**config.mk**
```make
export PLATFORM = asap7
export DESIGN_NAME = spi_master
export DESIGN_NICKNAME = d
export VERILOG_FILES = /design/src/rtl/spi_master.sv
export SDC_FILE = /design/constraint.sdc
export NUM_CORES = 1
export LEC_CHECK = 0
export ABC_AREA = 0
export BUFFER_PORTS_ARGS = -buffer_cell BUFx2_ASAP7_75t_R
export CAP_MARGIN = 15
export CORE_MARGIN = 1
export CORE_UTILIZATION = 41
export CORNER = BC
export CTS_BUF_LIST = BUFx2_ASAP7_75t_R
export CTS_CLUSTER_DIAMETER = 20
export CTS_CLUSTER_SIZE = 30
export DETAILED_ROUTE_END_ITERATION = 6
export PLACE_DENSITY_LB_ADDON = 0.2
export SLEW_MARGIN = 10
export SYNTH_ARGS = -nofsm -noshare
export SYNTH_HDL_FRONTEND = slang
export SYNTH_SLANG_ARGS = --single-unit
```
**constraint.sdc**
```tcl
# times in ps, capacitances in fF
create_clock -name clk -period 360 [get_ports clk]
set_clock_uncertainty 10 [all_clocks]
set_input_delay 36 -clock clk [delete_from_list [all_inputs] [get_ports clk]]
set_output_delay 36 -clock clk [all_outputs]
set_load 2 [all_outputs]
```
**src/rtl/spi_master.sv**
```systemverilog
// Single-byte SPI mode-0 initiator: one byte out on sdout and one byte in from sdin per start pulse.
// sck is a registered divide of clk; hold_ss keeps ss low between bytes for bursts.
module spi_master #(
  parameter int CLK_DIV = 4
) (
  input  logic       clk,
  input  logic       rst,
  input  logic       start,
  input  logic       mlb,
  input  logic [7:0] tdata,
  input  logic       hold_ss,
  output logic       busy,
  output logic       done,
  output logic [7:0] rdata,
  output logic       sck,
  output logic       ss,
  output logic       sdout,
  input  logic       sdin
);
  localparam int DW = (CLK_DIV > 1) ? $clog2(CLK_DIV) : 1;
  localparam logic [DW-1:0] RELOAD = DW'(CLK_DIV - 1);

  typedef enum logic [2:0] {IDLE, SETUP, HIGH, LOW, HOLD} state_t;

  state_t        state, state_n;
  logic [DW-1:0] div, div_n;
  logic [3:0]    bitcnt, bitcnt_n, nxt;
  logic [7:0]    tx, tx_n, rx, rx_n, rx_sh, rdata_n;
  logic          msb, msb_n, busy_n, done_n, sck_n, ss_n, sdout_n;
  logic          expire;
  logic [2:0]    idx;

  always_ff @(posedge clk) begin
    if (rst) begin
      state  <= IDLE;
      div    <= '0;
      bitcnt <= 4'd0;
      tx     <= 8'h00;
      rx     <= 8'h00;
      msb    <= 1'b1;
      busy   <= 1'b0;
      done   <= 1'b0;
      rdata  <= 8'h00;
      sck    <= 1'b0;
      ss     <= 1'b1;
      sdout  <= 1'b1;
    end else begin
      state  <= state_n;
      div    <= div_n;
      bitcnt <= bitcnt_n;
      tx     <= tx_n;
      rx     <= rx_n;
      msb    <= msb_n;
      busy   <= busy_n;
      done   <= done_n;
      rdata  <= rdata_n;
      sck    <= sck_n;
      ss     <= ss_n;
      sdout  <= sdout_n;
    end
  end

  always_comb begin
    state_n  = state;
    bitcnt_n = bitcnt;
    tx_n     = tx;
    rx_n     = rx;
    msb_n    = msb;
    busy_n   = busy;
    done_n   = 1'b0;
    rdata_n  = rdata;
    sck_n    = sck;
    ss_n     = ss;
    sdout_n  = sdout;
    expire   = (div == '0);
    div_n    = expire ? div : div - DW'(1);
    nxt      = bitcnt + 4'd1;
    // bit position of the next outgoing bit, counted in transmit order
    idx      = msb ? (3'd7 - nxt[2:0]) : nxt[2:0];
    rx_sh    = msb ? {rx[6:0], sdin} : {sdin, rx[7:1]};

    case (state)
      IDLE: begin
        if (start) begin
          tx_n     = tdata;
          msb_n    = mlb;
          busy_n   = 1'b1;
          ss_n     = 1'b0;
          sdout_n  = mlb ? tdata[7] : tdata[0];
          bitcnt_n = 4'd0;
          div_n    = RELOAD;
          state_n  = SETUP;
        end else if (!ss && !hold_ss) begin
          ss_n = 1'b1;
        end
      end
      SETUP, LOW: begin
        if (expire) begin
          sck_n   = 1'b1;
          rx_n    = rx_sh;
          div_n   = RELOAD;
          state_n = HIGH;
        end
      end
      HIGH: begin
        if (expire) begin
          sck_n    = 1'b0;
          bitcnt_n = nxt;
          div_n    = RELOAD;
          if (nxt < 4'd8) begin
            sdout_n = tx[idx];
            state_n = LOW;
          end else begin
            state_n = HOLD;
          end
        end
      end
      HOLD: begin
        if (expire) begin
          rdata_n = rx;
          done_n  = 1'b1;
          busy_n  = 1'b0;
          sdout_n = 1'b1;
          ss_n    = ~hold_ss;
          state_n = IDLE;
        end
      end
      default: state_n = IDLE;
    endcase
  end
endmodule
```
==> impl_metrics.yaml, run 1 <==
timing:
  fin_tns_setup_ps: 0
  rsz0062_at_grt: "false"
  finalHoldViolCount: 0
  post-route-period-util_pct: 64.0
  post-route-min-period_ps: 230
  relSlewSlack_pct: 64.6
  setup_violations: 0
  worst_slew_pin_slew_ps: 113
  finalMaxSlewViolations: 0
  whs_ps: 3.06
  max_freq_ghz: 4.34
worst_setup_path:
  crit_path_end_kind: "register"
  worstSetupStartpointType: "register"
  crit_start: "state[2]$_SDFFE_PP0P_"
  crit_arrival_ps: 252
  worstSetupPathType: "register to register"
  crit_fanout: 18
  r2r_start: "state[2]$_SDFFE_PP0P_"
  required_ps: 382
die:
  num_rows: 31
  pin_count: 27
  die_h_um: 10.5
  dieArea_sq_um: 109
  core_area_sq_um: 70.5
  start_util_pct: 41.6
  die_w_um: 10.5
synth:
  yosysSeqAreaShare_pct: 38.7
  yosysMostFrequentCell: "DFFHQNx1"
  avgSynthCellArea_sq_um: 0.126
  yosys_warnings: 1
  synth_cell_type_count: 28
  synth_top_area_cell: "DFFHQNx1"
  synthCells: 233
  synth_area_leaders: "DFFHQNx1, OA211x2, NAND2x1, INVx1, AO21x1"
  ys.flop_type: "DFFHQNx1"
  synthTopCellsByCount: "DFFHQNx1, NAND2x1, INVx1, OA211x2, AO21x1"
  synth.top_cell.area_share_pct: 38.7
  synthArstFlopShare_pct: 0
  synth_nets: 247
  ys_seq_elements: 39
  syn_area_sq_um: 29.4
cells_and_area:
  fillerInstances: 407
  diodes: 0
  synthToLayoutAreaGrowth_pct: 9.73
  layout-drive-gt1-share_pct: 37.7
  nNetsFinal: 265
grt:
  grt_overflow: 0
  grt_max_degree: 28
  grt_pass1_wl_um: 790
  grtUsageTotal_pct: 5.45
  grt_pass1_vias: 1834
power:
  totalPowerFinal_mw: 0.403
  vdd_ir_drop_max_mv: 2.56
  p_leak_nw: 20.2
  powerDensity_nw_per_um2: 12500
worst_hold_path:
  hold_class: "input pin to register"
  hp-start: "tdata[4]"
drt:
  postRouteAntennaNets: 0
  route.vias.total: 1917
  wl_m4_um: 29
  wl_um: 471
  drc: 0
  wl_per_cell_um: 1.50
  viasPerCell: 6.11
  wl_m2_um: 198
  drt_iter0_markers: 51
  firstDrtPassIters: 3
  m3WireLength_um: 227
cts:
  htreeDepth: 2
  cts_root_buf: "BUFx2"
  cts_tree: "built"
  cts_hold_buf: 0
  post_cts.repair.setup_buffers: 0
  cts_resized: 0
  clock_latency_ps: 40
  cts_buffers: 5
  clk_pin_slew_ps: 29
  cts_buffer_depth: 2
  cts.sinks: 39
placed_design:
  io_buffer_count: 26
  gp_congestion: 0.520
  post-dp-hpwl_um: 331
outcome:
  status: "finished, final reports clean"
run:
  drv_cap: 0
## worst paths after layout
check / slack [ps] / end / cells past startpoint
hold reg to reg: 38 / sdout$_SDFFE_PP1P_ / 3
setup / recovery: 130 / rx[2]$_SDFFE_PP0P_ / 4
hold / removal: 3 / tx[4]$_SDFFE_PP0P_ / 2
setup reg to reg: 130 / rx[2]$_SDFFE_PP0P_ / 4
## state kept, by name (all words and copies together), names as in the netlist
signal,count
done,1
busy,1
sdout,1
div,2
tx,8
rdata,8
rx,8
bitcnt,4
sck,1
ss,1
state,3
msb,1
## kinds of logic (layout without fill, tap and decap cells)
group | after synthesis | count (layout) | synth area share (%)
AND/OR/NAND/NOR | 75 | 75 | 23.1
AO/OA/AOI/OAI | 66 | 66 | 24.7
buffers and inverters | 46 | 65 | 9.43
flip-flops | 39 | 39 | 38.7
XOR/XNOR | 7 | 7 | 3.97
## metal layers
layer | vias up | track usage [%] | share of wire (%)
M1 | 804 | - | -
M2 | 1015 | 11.9 | 42
M3 | 75 | 11.0 | 48
M4 | 23 | 2.06 | 6.2
M5 | 0 | 1.57 | 3.2
M6 | 0 | 0 | 0
M7 | - | 0 | 0
## stage by stage
step	cells	cell area [sq um]	worst slack (ps)	util (%)
after floorplan	233	29.4	182	-
after global placement	306	31.7	135	44.9
after detailed placement	306	31.7	132	44.9
after CTS	314	32.2	133	45.7
after global routing	314	32.2	121	45.7
final	314	32.2	130	45.7
## worst max-delay path: stages, from the launching register on
cell and delay (ps):
DFFHQNx1 74, INVx1 29, OR3x1 64, NAND2x1 18, OA211x2 22
## power breakdown
part | switching (mW) | internal, mW | total, mW
logic | 0.0516 | 0.0598 | 0.111
clock network | 0.0588 | 0.0227 | 0.0815
registers | 0.0203 | 0.190 | 0.210
## layout by cell type (no fill, tap or decap), types with 3 or more instances in the layout
cell type	synthesis	final
AND2x2	7	7
AND3x1	4	4
AO21x1	14	14
AO22x1	3	3
AOI21x1	5	5
BUFx2	5	31
DFFHQNx1	39	39
INVx1	31	31
NAND2x1	32	32
NOR2x1	11	11
OA211x2	31	31
OA21x2	7	7
OAI21x1	4	4
OR2x2	9	9
OR3x1	6	6
XOR2x2	3	3
## cell type report
class,count,area (sq um),share of cell area (%)
clock buffer,5,0.365,1.13
sequential,39,11.4,35.3
multi-input combinational,148,15.2,47.2
tap,62,1.81,5.61
timing repair buffer,26,1.90,5.88
clock inverter,3,0.204,0.633
inverter,31,1.36,4.21
No activity file was read; power rests on OpenSTA's default activity.
==> run 2, diff against run 1 <==
--- a/config.mk
+++ b/config.mk
@@ -5,7 +5,7 @@
 export SDC_FILE = /design/constraint.sdc
 export NUM_CORES = 1
 export LEC_CHECK = 0
-export ABC_AREA = 0
+export ABC_AREA = 1
 export BUFFER_PORTS_ARGS = -buffer_cell BUFx2_ASAP7_75t_R
 export CAP_MARGIN = 15
 export CORE_MARGIN = 1
==> constraint.sdc (replaced) <==
# times in ps, capacitances in fF
create_clock -name clk -period 210 [get_ports clk]
set_clock_uncertainty 10 [all_clocks]
set_input_delay 21 -clock clk [delete_from_list [all_inputs] [get_ports clk]]
set_output_delay 21 -clock clk [all_outputs]
set_load 2 [all_outputs]
==> impl_metrics.yaml, run 2 <==
outcome:
  status: "finished, final reports clean"
placed_design:
  place_inst: 333
  placed_area_sq_um: 33.8
  gp_congestion: 0.534
  io_buffer_count: 26
  pre_cts_ws_ps: 22.0
  post-dp-hpwl_um: 366
cts:
  htreeDepth: 2
  cts_resized: 0
  cts_buffers: 5
  cts_tree: "built"
  clk_pin_slew_ps: 28
  cts_root_buf: "BUFx2"
  cts_buffer_depth: 2
  cts.sinks: 39
  clock_latency_ps: 40
die:
  dieArea_sq_um: 113
  pin_count: 27
  core_area_sq_um: 71.9
  start_util_pct: 42.7
  die_w_um: 10.7
  die_h_um: 10.7
  num_rows: 31
timing:
  worst_slew_pin_slew_ps: 63.8
  post-route-min-period_ps: 188
  fin_tns_setup_ps: 0
  max_freq_ghz: 5.33
  post-route-period-util_pct: 89.4
  finalHoldViolCount: 0
  rsz0062_at_grt: "false"
  finalMaxSlewViolations: 0
  setup_ws_ps: 22.3
  relSlewSlack_pct: 80.1
  setup_violations: 0
  whs_ps: 1.91
drt:
  viasPerCell: 5.82
  route.vias.total: 2072
  wl_um: 506
  firstDrtPassIters: 3
  wl_per_cell_um: 1.42
  drt_iter0_markers: 39
  drc: 0
  postRouteAntennaNets: 0
synth:
  ys.flop_type: "DFFHQNx1"
  synth_cell_type_count: 29
  synth_nets: 264
  synthTopCellsByCount: "OA21x2, INVx1, DFFHQNx1"
  syn_area_sq_um: 30.7
  synth_top_area_cell: "DFFHQNx1"
  synth_area_leaders: "DFFHQNx1, OA21x2, NAND2x1, INVx1, NOR2x1"
  yosys_warnings: 1
  yosysSeqAreaShare_pct: 37.1
  avgSynthCellArea_sq_um: 0.123
  ys_seq_elements: 39
  synthArstFlopShare_pct: 0
  synth.top_cell.area_share_pct: 37.1
  synthCells: 250
  yosysMostFrequentCell: "OA21x2"
worst_setup_path:
  crit_path_end_kind: "register"
  worstSetupStartpointType: "register"
  required_ps: 231
  worstSetupPathType: "register to register"
  crit_fanout: 10
  crit_arrival_ps: 209
grt:
  grt_pass1_vias: 1953
  grtUsageTotal_pct: 5.91
  grt_pass1_wl_um: 857
  grt_max_degree: 36
  grt_overflow: 0
worst_hold_path:
  hold_class: "input pin to register"
cells_and_area:
  synthToLayoutAreaGrowth_pct: 15.5
  fin_util_pct: 49.3
  final_cells: 356
  mostFrequentLayoutCells: "OA21x2, BUFx2, INVx1, DFFHQNx1, NAND2x1"
  layout-drive-gt1-share_pct: 45.9
  reg.largest.list: "rdata: 8 flops, rx: 8 flops, tx: 8 flops"
  fillerInstances: 390
  finalInstanceArea_sq_um: 35.5
  diodes: 0
  nNetsFinal: 307
  layout_commonest_cell: "OA21x2"
power:
  p_leak_nw: 23.0
  totalPowerFinal_mw: 1.23
  powerDensity_nw_per_um2: 34800
  vdd_ir_drop_max_mv: 6.00
run:
  drv_cap: 0
run 2: layer usage:
metal,routed length [um],part of all wire [%],vias to the layer above,GRT usage (%)
M5,14,2.8,0,1.73
M7,0,0,-,0
M6,0,0,0,0
M4,38,7.5,19,2.34
M1,-,-,882,-
M3,222,44,77,10.4
M2,231,46,1094,14.4
run 2: cell families after synthesis:
family | share of synthesized area, %
buffers and inverters | 10.9
flip-flops | 37.1
AND/OR/NAND/NOR | 22.3
XOR/XNOR | 2.14
AO/OA/AOI/OAI | 27.6
run 2: worst paths after layout:
| kind | from | cells past startpoint | slack (ps) | endpoint |
|---|---|---|---|---|
| worst max-delay path | state[2]$_SDFFE_PP0P_ | 6 | 22 | tx[7]$_SDFFE_PP0P_ |
| worst min register to register | tx[7]$_SDFFE_PP0P_ | 1 | 29 | tx[7]$_SDFFE_PP0P_ |
| worst max register to register | state[2]$_SDFFE_PP0P_ | 6 | 22 | tx[7]$_SDFFE_PP0P_ |
| worst min-delay path | tdata[1] | 3 | 2 | tx[1]$_SDFFE_PP0P_ |
run 2: critical path, stage by stage, from the launching register on:
cell and delay [ps]:
DFFHQNx1 55, AND2x2 27, NAND2x2 12, INVx1 26
AO21x1 24, BUFx2 14, AOI21x1 8
run 2: timing repair:
item                                   4_1_cts  5_1_grt
endpoints found under the hold margin       11        0
setup buffers                                0        0
hold buffers                                15        0
run 2: area by class of cell:
| class | count | area, sq um | share of cell area, % |
|---|---|---|---|
| multi-input combinational | 152 | 16.0 | 45.1 |
| timing repair buffer | 46 | 3.43 | 9.66 |
| clock inverter | 3 | 0.204 | 0.576 |
| tap | 62 | 1.81 | 5.10 |
| sequential | 39 | 11.4 | 32.1 |
| inverter | 49 | 2.30 | 6.50 |
| clock buffer | 5 | 0.365 | 1.03 |
run 2: power breakdown:
group / switching [mW] / total (mW) / internal, mW
sequential: 0.0624 / 0.468 / 0.406
clock: 0.0990 / 0.138 / 0.0388
combinational: 0.351 / 0.627 / 0.276
total: 0.512 / 1.23 / 0.721
